==> config.mk <==
export PLATFORM = ihp-sg13g2
export DESIGN_NAME = seq_add
export DESIGN_NICKNAME = d
export VERILOG_FILES = /design/src/rtl/seq_add_pkg.sv /design/src/rtl/seq_add_slice.sv /design/src/rtl/seq_add.sv
export SDC_FILE = /design/constraint.sdc
export NUM_CORES = 1
export LEC_CHECK = 0
export BUFFER_PORTS_ARGS = -buffer_cell sg13g2_buf_2
export CAP_MARGIN = 10
export CORE_MARGIN = 25
export CORE_UTILIZATION = 25
export DETAILED_ROUTE_END_ITERATION = 8
export HOLD_SLACK_MARGIN = 0.08
export PLACE_DENSITY = 0.45
export SKIP_CTS_REPAIR_TIMING = 1
export SKIP_LAST_GASP = 1
export SYNTH_ARGS = -nofsm -noshare
export SYNTH_HDL_FRONTEND = slang
export SYNTH_SLANG_ARGS = --single-unit
==> constraint.sdc <==
create_clock -name clk -period 2.4 [get_ports clk]
set_input_delay 0 -clock clk [delete_from_list [all_inputs] [get_ports clk]]
set_output_delay 0 -clock clk [all_outputs]
set_load 0.005 [all_outputs]
==> src/rtl/seq_add_pkg.sv <==
`default_nettype none
// +----------------------------------------------------------------------+
// | Module      : seq_add_pkg                                            |
// | Description : State encoding and saturation constants for seq_add.   |
// | Revision    : 1.0 - initial release                                  |
// +----------------------------------------------------------------------+
package seq_add_pkg;

    typedef enum logic [1:0] {
        ST_IDLE = 2'd0,
        ST_RUN  = 2'd1,
        ST_DONE = 2'd2
    } state_t;

    // Largest positive two's-complement value for a w-bit word (w <= 64).
    function automatic logic [63:0] max_of(input int w);
        return (64'd1 << (w - 1)) - 64'd1;
    endfunction

    // Most negative two's-complement value for a w-bit word (w <= 64).
    function automatic logic [63:0] min_of(input int w);
        return 64'd1 << (w - 1);
    endfunction

endpackage
`default_nettype wire

==> src/rtl/seq_add_slice.sv <==
`default_nettype none
// +----------------------------------------------------------------------+
// | Module      : full_adder / add_slice                                 |
// | Description : One-bit full adder and a DIGIT-bit ripple chain of it. |
// | Revision    : 1.0 - initial release                                  |
// +----------------------------------------------------------------------+
module full_adder (
    input  logic a,
    input  logic b,
    input  logic cin,
    output logic sum,
    output logic cout
);
    assign sum  = a ^ b ^ cin;
    assign cout = (a & b) | (cin & (a ^ b));
endmodule

module add_slice #(
    parameter int DIGIT = 4
) (
    input  logic [DIGIT-1:0] a,
    input  logic [DIGIT-1:0] b,
    input  logic             cin,
    output logic [DIGIT-1:0] sum,
    output logic             cout
);
    logic [DIGIT:0] w_c;

    assign w_c[0] = cin;
    assign cout   = w_c[DIGIT];

    for (genvar i = 0; i < DIGIT; i++) begin : g_bit
        full_adder u_fa (
            .a    (a[i]),
            .b    (b[i]),
            .cin  (w_c[i]),
            .sum  (sum[i]),
            .cout (w_c[i+1])
        );
    end
endmodule
`default_nettype wire

==> src/rtl/seq_add.sv <==
`default_nettype none
// +----------------------------------------------------------------------+
// | Module      : seq_add                                                |
// | Description : Multi-cycle add/sub, DIGIT bits per clock, LSB first.  |
// |               Define SEQ_ADD_SAT_EN to enable saturation on overflow.|
// | Revision    : 1.0 - initial release                                  |
// +----------------------------------------------------------------------+
module seq_add
    import seq_add_pkg::*;
#(
    parameter int WIDTH = 16,
    parameter int DIGIT = 4
) (
    input  logic             clk,
    input  logic             rst_n,
    input  logic             in_valid,
    output logic             in_ready,
    input  logic [WIDTH-1:0] a,
    input  logic [WIDTH-1:0] b,
    input  logic             sub,
    input  logic             cin,
    input  logic             sat,
    output logic             out_valid,
    input  logic             out_ready,
    output logic [WIDTH-1:0] sum,
    output logic             cout,
    output logic             ovf,
    output logic             zero,
    output logic             neg
);
    localparam int             c_n   = WIDTH / DIGIT;
    localparam int             c_cw  = (c_n > 1) ? $clog2(c_n) : 1;
    localparam logic [WIDTH-1:0] c_max = WIDTH'(max_of(WIDTH));
    localparam logic [WIDTH-1:0] c_min = WIDTH'(min_of(WIDTH));

`ifdef SEQ_ADD_SAT_EN
    localparam logic c_sat_allow = 1'b1;
`else
    localparam logic c_sat_allow = 1'b0;
`endif

    state_t            r_state, w_next;
    logic [WIDTH-1:0]  r_a, r_b;
    logic              r_carry;
    logic [c_cw-1:0]   r_cnt;
    logic              r_amsb, r_bmsb, r_sat;
    logic [WIDTH-1:0]  r_sum;
    logic              r_cout, r_ovf, r_zero, r_neg;

    logic [DIGIT-1:0]  w_ssum;
    logic              w_scout;
    logic              w_last;
    logic [WIDTH-1:0]  w_final, w_outsum;
    logic              w_ovf, w_clamp;

    add_slice #(.DIGIT(DIGIT)) u_slice (
        .a    (r_a[DIGIT-1:0]),
        .b    (r_b[DIGIT-1:0]),
        .cin  (r_carry),
        .sum  (w_ssum),
        .cout (w_scout)
    );

    assign w_last = (r_cnt == c_cw'(c_n - 1));

    // Slices 0..N-2 are parked here; the last slice joins them straight from the adder.
    if (c_n == 1) begin : g_single
        assign w_final = w_ssum;
    end else begin : g_multi
        logic [WIDTH-DIGIT-1:0] r_res;

        always_ff @(posedge clk) begin
            if (!rst_n) begin
                r_res <= '0;
            end else if (r_state == ST_RUN) begin
                for (int k = 0; k < c_n - 1; k++) begin
                    if (r_cnt == c_cw'(k)) r_res[k*DIGIT +: DIGIT] <= w_ssum;
                end
            end
        end

        assign w_final = {w_ssum, r_res};
    end

    assign w_ovf    = (r_amsb == r_bmsb) & (w_final[WIDTH-1] != r_amsb);
    assign w_clamp  = w_ovf & r_sat & c_sat_allow;
    assign w_outsum = w_clamp ? (r_amsb ? c_min : c_max) : w_final;

    always_ff @(posedge clk) begin
        if (!rst_n) begin
            r_state <= ST_IDLE;
            r_a     <= '0;
            r_b     <= '0;
            r_carry <= 1'b0;
            r_cnt   <= '0;
            r_amsb  <= 1'b0;
            r_bmsb  <= 1'b0;
            r_sat   <= 1'b0;
            r_sum   <= '0;
            r_cout  <= 1'b0;
            r_ovf   <= 1'b0;
            r_zero  <= 1'b0;
            r_neg   <= 1'b0;
        end else begin
            r_state <= w_next;
            case (r_state)
                ST_IDLE: begin
                    if (in_valid) begin
                        r_a     <= a;
                        r_b     <= sub ? ~b : b;
                        r_carry <= cin ^ sub;
                        r_cnt   <= '0;
                        r_amsb  <= a[WIDTH-1];
                        r_bmsb  <= b[WIDTH-1] ^ sub;
                        r_sat   <= sat;
                    end
                end
                ST_RUN: begin
                    r_a     <= r_a >> DIGIT;
                    r_b     <= r_b >> DIGIT;
                    r_carry <= w_scout;
                    r_cnt   <= r_cnt + 1'b1;
                    if (w_last) begin
                        r_sum  <= w_outsum;
                        r_cout <= w_scout;
                        r_ovf  <= w_ovf;
                        r_zero <= (w_outsum == '0);
                        r_neg  <= w_outsum[WIDTH-1];
                    end
                end
                default: ;
            endcase
        end
    end

    always_comb begin
        w_next    = r_state;
        in_ready  = 1'b0;
        out_valid = 1'b0;
        case (r_state)
            ST_IDLE: begin
                in_ready = 1'b1;
                if (in_valid) w_next = ST_RUN;
            end
            ST_RUN: begin
                if (w_last) w_next = ST_DONE;
            end
            ST_DONE: begin
                out_valid = 1'b1;
                if (out_ready) w_next = ST_IDLE;
            end
            default: w_next = ST_IDLE;
        endcase
    end

    assign sum  = r_sum;
    assign cout = r_cout;
    assign ovf  = r_ovf;
    assign zero = r_zero;
    assign neg  = r_neg;
endmodule
`default_nettype wire

# Word-level counts from Yosys, hierarchy flattened
# Index checks and enable logic that the tools add are counted.
op_classes:
  add_sub_neg: 1
  n_eq_ne: 10
  muxes: 15
  bitwise: 24
  n_reduce_logical: 11
op_table:
  columns: ["operator", "n"]
  rows:
  - ["16-bit case mux with 2 select lines", 2]
  - ["16-bit 2-to-1 mux", 3]
  - ["16-bit logical NOT", 1]
  - ["16-bit inverter", 1]
  - ["2-bit AND reduction", 6]
  - ["1-bit bitwise XOR", 10]
  - ["1-bit AND", 9]
  - ["2-bit 2-to-1 mux", 4]
  - ["2-bit equality test (second input constant)", 3]
  - ["2-bit inequality test (second input constant)", 3]
  - ["2-bit case mux with 3 select lines", 1]
  - ["2-bit by 1-bit equality test with 1-bit output (second input constant)", 2]
  - ["2-bit logical NOT", 2]
  - ["1-bit bitwise OR", 4]
  - ["2-bit case mux with 2 select lines", 1]
  - ["1-bit 2-to-1 mux", 3]
  - ["3-bit AND reduction", 1]
  - ["2-bit by 1-bit adder with 2-bit output (second input constant)", 1]
  - ["1-bit case mux with 2 select lines", 1]
  - ["2-bit nonzero test", 1]
  - ["1-bit equality test", 1]
  - ["1-bit inequality test", 1]
word_totals:
  reg_bits: 71
  inputBits: 39
  out_inout_bits: 22
  word_cells: 76

# Longest topological paths before layout
# Gate-level depths: netlist of run 1.
logic_depth:
  word_depth: 10
  depth_mapped: 7
  ltp_nobuf: 5

# Cells and area by module
# From an unflattened synthesis of run 1, not the netlist that was laid out.
hier_totals:
  cells_unflattened: 330
  area_unflattened_um2: 6473.0
by_module_without_submodules:
  columns: ["mod", "instances", "cells_per_inst", "area_each_um2", "seq_area_each_um2"]
  rows:
  - ["seq_add", 1, 310, 6262.5, 3429.2]
  - ["full_adder", 4, 5, 52.6, 0.0]

# Least setup slack after synthesis of run 1
# OpenSTA, ideal clock, no wires.
synth_path:
  path_type: "register to register"
  from: "reg r_a[0]"
  to: "reg r_ovf, in the netlist ovf"
  setup_time_ps: 120
  arrival_time_ps: 931
  required_ps: 2280
  slack_ps: 1349
  stages_incl_launch_ff: 7
  n_path_buf: 1
  period_less_slack_ps: 1051
  path_cell_list: "dfrbpq_1 a22oi_1 a221oi_1 or3_2 buf_8 and4_1 nor3_2"
synth_via:
  elab_chain_len: 10
  word_cells_on_any_way: 11
  classes_between: "eq/ne (1); bitwise (10)"
synth_rtl:
  columns: ["item", "line", "source"]
  rows:
  - ["start, declared", "seq_add.sv:43", "logic [WIDTH-1:0] r_a, r_b;"]
  - ["start signal, assigned", "seq_add.sv:119", "r_a <= r_a >> DIGIT;"]
  - ["1-bit bitwise XOR", "seq_add_slice.sv:15", "assign cout = (a & b) | (cin & (a ^ b));"]
  - ["1-bit AND", "seq_add_slice.sv:15", null]
  - ["1-bit bitwise OR (*)", "seq_add_slice.sv:15", null]
  - ["1-bit AND (*)", "seq_add_slice.sv:15", null]
  - ["1-bit bitwise OR (*)", "seq_add_slice.sv:15", null]
  - ["1-bit AND (*)", "seq_add_slice.sv:15", null]
  - ["1-bit bitwise OR (*)", "seq_add_slice.sv:15", null]
  - ["1-bit bitwise XOR (*)", "seq_add_slice.sv:14", "assign sum = a ^ b ^ cin;"]
  - ["1-bit inequality test (*)", "seq_add.sv:85", "assign w_ovf = (r_amsb == r_bmsb) & (w_final[WIDTH-1] != r_amsb);"]
  - ["1-bit AND (*)", "seq_add.sv:85", null]
  - ["end signal, assigned", "seq_add.sv:126", "r_ovf <= w_ovf;"]
  - ["end, declared", "seq_add.sv:48", "logic r_cout, r_ovf, r_zero, r_neg;"]
# Every way passes the cells marked *; elsewhere a longest branch is shown, timed or not.
# A chain may end at the register's enable or synchronous reset.

# Worst setup path in the final report of run 1
layout_path:
  from: "reg r_state[0]"
  to: "reg r_zero, in the netlist zero"
layout_via:
  elab_chain_len: 2
layout_rtl:
  columns: ["item", "line", "source"]
  rows:
  - ["start, declared", "seq_add.sv:42", "state_t r_state, w_next;"]
  - ["start signal, assigned", "seq_add.sv:105", "r_state <= w_next;"]
  - ["2-bit by 1-bit equality test with 1-bit output", "seq_add.sv:106", "case (r_state)"]
  - ["2-bit AND reduction (no line)", null, null]
  - ["end signal, assigned", "seq_add.sv:127", "r_zero <= (w_outsum == '0);"]
  - ["end, declared", "seq_add.sv:48", null]
# Every way passes these cells.

==> results of run 1 <==
==> stage by stage <==
step           hold WS (ns)  power [uW]  area (um^2)  util, %
2_1_floorplan        0.0846        1800         6890        -
3_3_place_gp          0.200        1860         7430     30.1
3_5_place_dp          0.203        1860         7430     30.1
4_1_cts              -0.111        3300         8240     33.3
5_1_grt              0.0910        3410         8840     35.8
6_report             0.0679        3310         8840     35.8
==> layer usage <==
metal	vias up	global-route usage, %	part of all wire (%)
Metal2	1270	9.00	52
Metal5	-	0	0
Metal1	1702	-	-
Metal4	0	0	0.42
Metal3	12	7.35	48
==> synthesized netlist by cell type, drive strengths merged, types with 2 or more instances <==
| master | count |
|---|---|
| buf | 29 |
| dfrbpq | 70 |
| or4 | 2 |
| nor2 | 40 |
| inv | 5 |
| nor3 | 10 |
| o21ai | 25 |
| or2 | 2 |
| nand2 | 63 |
| xnor2 | 7 |
| and2 | 3 |
| a22oi | 19 |
| and3 | 6 |
| xor2 | 17 |
| nor2b | 8 |
| a221oi | 2 |
| nand2b | 6 |
| a21oi | 67 |
==> logic make-up (layout without fill, tap and decap cells) <==
logic type | after synthesis | after routing | share of synthesized area, %
xor gates and xnor gates | 24 | 24 | 5.45
DFF | 70 | 70 | 53.7
AOI/OAI and AO/OA | 114 | 114 | 16.9
buffers and inverters | 34 | 163 | 4.29
other | 1 | 70 | 0.114
and+or+nand+nor | 146 | 146 | 19.5
==> power groups by stage <==
stage / Sequential, uW / Clock (uW) / Combinational, uW
after floorplan: 1670 / 0 / 131
after global routing: 1660 / 1500 / 250
after CTS: 1660 / 1450 / 187
final: 1660 / 1420 / 222
after detailed placement: 1670 / 0 / 186
after global placement: 1670 / 0 / 184
==> area by class of cell <==
class	instances	area (um^2)
Multi-Input combinational cell	284	2680
Sequential cell	70	3430
Clock buffer	17	749
Timing Repair Buffer	131	1390
Tie cell	70	508
Inverter	5	27.2
Clock inverter	10	54.4
Fill cell	1608	15900
==> worst paths after layout <==
path | start | end | slack [ns]
min | sub | r_carry$_SDFFE_PN0P_ | 0.07
max | r_state[0]$_SDFFE_PN0P_ | zero$_SDFFE_PN0P_ | 0.96
max reg2reg | r_state[0]$_SDFFE_PN0P_ | zero$_SDFFE_PN0P_ | 0.96
min reg2reg | r_b[11]$_SDFFE_PN0P_ | r_b[7]$_SDFFE_PN0P_ | 0.29
==> state kept, by name, summed over array words and instances, names as in the netlist <==
| register | count |
|---|---|
| zero | 1 |
| ovf | 1 |
| r_state | 2 |
| r_cnt | 2 |
| sum | 16 |
| r_a | 16 |
| r_carry | 1 |
| g_multi.r_res | 12 |
| cout | 1 |
| r_b | 16 |
| r_amsb | 1 |
| r_bmsb | 1 |
==> worst reg2reg max path: cells and delay by family (launching register included) <==
kind,cells,stage delay [ns]
flip-flops,1,0.25
AO/OA/AOI/OAI,1,0.07
AND/OR/NAND/NOR,4,0.79
buffers and inverters,1,0.20
==> impl_metrics.tcl, run 1 <==
set metrics [dict create \
    tns_ns 0 \
    p_leak_uw 1.04 \
    start_kind "flop" \
    areaGrowthSynthToFinish_pct 38.4 \
    yosysTopAreaCell "dfrbpq_1" \
    io_pins 61 \
    cts_made_buffers 17 \
    switching_share_pct 16.8 \
    rsz0062_at_grt "no" \
    gp_routability_congestion 0.505 \
    hold-path-cell-count 4 \
    slew_viol_final 0 \
    instances_no_fill 587 \
    combinationalPowerShare_pct 6.7 \
    period_share_pct 59.9 \
    p_per_area_mw_per_mm2 374 \
    synth-seq-cells 70 \
    synthesis.area_mm2 0.00639 \
    setup_violations 0 \
    clkLatencyLatePin_ns 0.29 \
    die_w_um 210 \
    cp.required_ns 2.57 \
    metal3WireLength_um 6300 \
    clock.fmax_mhz 696 \
    internal_power_uw 2750 \
    irDropWorstVdd_v 0.00853 \
    portBuffers 59 \
    die_h_um 210 \
    slew_headroom_pct 86.3 \
    initial_utilization_pct 25.9 \
    dp.cells 523 \
    viasPerCell 5.08 \
    crit_path_end_kind "flop" \
    critPathSlowestCell "nand3_1" \
    cp_max_fo 7 \
    wl_um 13200 \
    drc 0 \
    wl_metal2_um 6880 \
    yosysWarnings 1 \
    synth.distinct_cells 31 \
    clk_pin_slew_worst_paths_ns 0.03 \
    rows 41 \
    grt_overflow 0 \
    violations "fanout limit" \
    cts.sinks 70 \
    grt_usage_pct 4.05 \
    grt_pass1_vias 3121 \
    yosysTopAreaCellShare_pct 53.7 \
    power_switching_uw 554 \
    root_buffer "buf_8" \
    metal4_length_um 55 \
    finalHoldViolCount 0 \
    path_cells "nand3_1 -> nor2_2 -> buf_1 -> nand4_1 -> or4_1 -> o21ai_1" \
    crit_cells 6 \
    vias 2984 \
    synth_ff_type "dfrbpq_1" \
    routedWlPerCell_um 22.5 \
    cp_slowest_stage_delay_ns 0.31 \
    grt_pass1_wl_um 20200 \
    ctsHtreeMaxLevel 4 \
    pwr-share-clk_pct 43.1 \
    cp.arrival_ns 1.60 \
    hp-class "in -> reg" \
    die-area_mm2 0.0440 \
    layout_common_cells "dfrbpq_1, tiehi, a21oi_1, nand2_1, buf_2" \
    clock_path_buffers 2 \
    post-place-ws_ns 0.926 \
    n_tap_cell 0 \
    drive_above_1_share_pct 14.7 \
    antenna_found_initial 0 \
    dp_hpwl_um 10300 \
    crit_type "reg -> reg" \
    drv_fanout 1 \
    cp.buffers_inverters 1 \
    ant_nets 0 \
    nets 618 \
    worst_slack_ns 0.963 \
    synth_area_per_cell_um2 16.4 \
    seqPwrFrac_pct 50.2 \
    cts_tree "built" \
    r2r_cells 6 \
    yosysSeqAreaShare_pct 53.7 \
    first_pass_iters 4 \
    synth_area_leaders "dfrbpq_1, a21oi_1, nand2_1, nor2_1, xor2_1" \
    status "finished with violations" \
    fp.coreArea_mm2 0.0247 \
    worst_slew_pin_slew_ns 0.342 \
    min_period_ns 1.44 \
    diodes 0 \
    cp_top_family "simple AND/OR/NAND/NOR gates" \
    drt_iter0_drc 86 \
    fin_worst_skew_ns 0.00461 \
    drv_cap 0 \
    synth_cells 389 \
    grt_max_degree 17 \
]
No activity file was read; power rests on OpenSTA's default activity.
==> inputs of run 2 (changes only) <==
--- a/config.mk
+++ b/config.mk
@@ -5,13 +5,14 @@
 export SDC_FILE = /design/constraint.sdc
 export NUM_CORES = 1
 export LEC_CHECK = 0
+export ABC_AREA = 1
 export BUFFER_PORTS_ARGS = -buffer_cell sg13g2_buf_2
 export CAP_MARGIN = 10
 export CORE_MARGIN = 25
 export CORE_UTILIZATION = 25
 export DETAILED_ROUTE_END_ITERATION = 8
 export HOLD_SLACK_MARGIN = 0.08
-export PLACE_DENSITY = 0.45
+export PLACE_DENSITY = 0.46
 export SKIP_CTS_REPAIR_TIMING = 1
 export SKIP_LAST_GASP = 1
 export SYNTH_ARGS = -nofsm -noshare
==> constraint.sdc (replaced) <==
create_clock -name clk -period 1.2 [get_ports clk]
set_input_delay 0 -clock clk [delete_from_list [all_inputs] [get_ports clk]]
set_output_delay 0 -clock clk [all_outputs]
set_load 0.005 [all_outputs]
==> run 2 against run 1 <==
The flow still finishes with violations (fanout limit). Worst setup slack got worse by 0.87 ns. Area after synthesis is 3.9% lower. First-iteration DRC count is 1.2% higher. Clock power up 100%.
==> impl_metrics.tcl, run 2 <==
set metrics [dict create \
    synth-seq-cells 70 \
    drc 0 \
    synthesis.area_mm2 0.00614 \
    clock.fmax_mhz 902 \
    tns_ns 0 \
    synth_cells 374 \
    cts.sinks 70 \
    grt_usage_pct 4.34 \
    gr-max-usage-layer "Metal2" \
    period_share_pct 92.4 \
    initial_utilization_pct 25.4 \
    p_per_area_mw_per_mm2 766 \
    grt.metal2_usage_pct 10.5 \
    io_pins 61 \
    use_metal3_pct 7.20 \
    diodes 0 \
    power_switching_uw 1180 \
    synth_area_leaders "dfrbpq_1, a21oi_1, o21ai_1, nand2_1, xor2_1" \
    clk_pin_slew_worst_paths_ns 0.03 \
    crit_path_end_kind "flop" \
    slew_viol_final 0 \
    combinationalPowerShare_pct 8.0 \
    synthTopCellsByCount "a21oi_1, dfrbpq_1, o21ai_1, nand2_1, inv_1" \
    clkLatencyLatePin_ns 0.30 \
    areaGrowthSynthToFinish_pct 43.5 \
    cp.required_ns 1.37 \
    layout_common_cells "a21oi_1, dfrbpq_1, tiehi, buf_2, o21ai_1" \
    fin_worst_skew_ns 0.00347 \
    drt_iter0_drc 87 \
    synth.distinct_cells 24 \
    r2r_cells 10 \
    final_common_cell "a21oi_1" \
    die-area_mm2 0.0427 \
    worst_slack_ns 0.0913 \
    worstSetupStartpoint "r_a[0]$_SDFFE_PN0P_" \
    crit_type "reg -> reg" \
    status "finished with violations" \
    grt_pass1_vias 3097 \
    yosysWarnings 1 \
    drv_cap 0 \
    rsz0062_at_grt "no" \
    irDropWorstVdd_v 0.0107 \
    crit_path_end "zero$_SDFFE_PN0P_" \
    min_period_ns 1.11 \
    routedWlPerCell_um 22.1 \
    gp_routability_congestion 0.498 \
    clock_path_buffers 2 \
    hp-class "reg -> reg" \
    wl_metal2_um 7230 \
    vias 2973 \
    wl_um 13000 \
    regToRegEndpoint "zero$_SDFFE_PN0P_" \
    first_pass_iters 4 \
    total_power_uw 6750 \
    cp.arrival_ns 1.28 \
    utilization_pct 36.5 \
    yosysMostFrequentCell "a21oi_1" \
    nets 621 \
    antenna_found_initial 0 \
    cp_max_fo 5 \
    die_w_um 207 \
    metal3WireLength_um 5760 \
    rows 41 \
    switching_share_pct 17.5 \
    timing.rr.start "r_a[0]$_SDFFE_PN0P_" \
    yosysTopAreaCellShare_pct 55.9 \
    internal_power_uw 5570 \
    pwr-share-clk_pct 42.4 \
    ant_nets 0 \
    stdcell_area_mm2 0.00881 \
    die_h_um 207 \
    worst_slew_pin_slew_ns 0.205 \
    synth_ff_type "dfrbpq_1" \
    post-place-ws_ns 0.0586 \
    grt_pass1_wl_um 20200 \
    cts_made_buffers 17 \
    root_buffer "buf_8" \
    grt_overflow 0 \
    ctsHtreeMaxLevel 4 \
    metal4_length_um 46 \
    yosysTopAreaCell "dfrbpq_1" \
    fp.coreArea_mm2 0.0242 \
    synth_area_per_cell_um2 16.4 \
    cts_tree "built" \
    p_leak_uw 1.01 \
    viasPerCell 5.04 \
    drv_fanout 1 \
    nFillCells 1581 \
    violations "fanout limit" \
    start_kind "flop" \
    finalHoldViolCount 0 \
    setup_violations 0 \
    metal4_usage_pct 0 \
    slew_headroom_pct 91.8 \
    dp_hpwl_um 9980 \
    seqPwrFrac_pct 49.6 \
    placed_area_mm2 0.00735 \
    n_tap_cell 0 \
    portBuffers 59 \
    yosysSeqAreaShare_pct 55.9 \
    r2r_setup_slack_ns 0.09 \
    grt_max_degree 17 \
    drive_above_1_share_pct 15.9 \
]
==> run 2: changes by cell type after synthesis, sizes merged, moves of 4 or more <==
cell,previous run,this run
and3,6,0
xnor2,7,2
a21oi,67,76
nor3,10,2
a22oi,19,11
nand3,1,5
nand2b,6,1
inv,5,26
buf,29,25
nor2,40,21
nand2,63,40
nor2b,8,20
o21ai,25,46
==> run 2: worst min path at each step <==
stage	start	endpoint	slack, ns	cells past startpoint
after global routing	rst_n	sum[12]$_SDFFE_PN0P_	0.28	4
final	sum[7]$_SDFFE_PN0P_	sum[7]$_SDFFE_PN0P_	0.28	2
after CTS	rst_n	sum[12]$_SDFFE_PN0P_	-0.11	3
after floorplan	a[15]	r_amsb$_SDFFE_PN0P_	0.12	2
after global placement	a[14]	r_a[14]$_SDFFE_PN0P_	0.20	3
after detailed placement	a[13]	r_a[13]$_SDFFE_PN0P_	0.21	3
==> run 2: logic make-up after synthesis <==
group	after synthesis	synth area share [%]
AO/OA/AOI/OAI	140	21.5
XOR/XNOR	20	4.73
buffers and inverters	51	5.38
flip-flops	70	55.9
other	1	0.118
AND/OR/NAND/NOR	92	12.4
==> run 2: power by group through the flow <==
| stage | Combinational (uW) | Clock [uW] | Sequential, uW |
|---|---|---|---|
| 5_1_grt | 608 | 3030 | 3360 |
| 3_5_place_dp | 458 | 0 | 3380 |
| 3_3_place_gp | 455 | 0 | 3370 |
| 6_report | 540 | 2860 | 3350 |
| 4_1_cts | 460 | 2930 | 3350 |
| 2_1_floorplan | 290 | 0 | 3360 |
==> run 2: critical path: stages (launching register included) <==
cell      delay, ns
dfrbpq_1       0.21
nor2_2         0.05
o21ai_1        0.12
nand2_1        0.07
nand2_1        0.08
nand2_2        0.07
nand2_1        0.06
nand2_1        0.10
nand2_2        0.09
nand2_1        0.07
a21oi_1        0.06
==> run 2: area by class of cell <==
| cell class | instances | area (um^2) | area share (%) |
|---|---|---|---|
| Sequential cell | 70 | 3430 | 38.9 |
| Timing Repair Buffer | 145 | 1560 | 17.7 |
| Clock buffer | 17 | 749 | 8.50 |
| Multi-Input combinational cell | 252 | 2370 | 26.9 |
| Clock inverter | 10 | 54.4 | 0.618 |
| Tie cell | 70 | 508 | 5.76 |
| Inverter | 26 | 142 | 1.61 |
==> run 2: through the flow <==
stage / hold WS, ns / cells
4_1_cts: -0.110 / 550
3_3_place_gp: 0.205 / 523
3_5_place_dp: 0.207 / 523
6_report: 0.282 / 590
5_1_grt: 0.281 / 590
2_1_floorplan: 0.123 / 443
==> run 2: per-layer routing <==
layer	vias up	part of all wire, %
Metal3	12	44
Metal2	1272	55
Metal1	1689	-
Metal4	0	0.35
Metal5	-	0
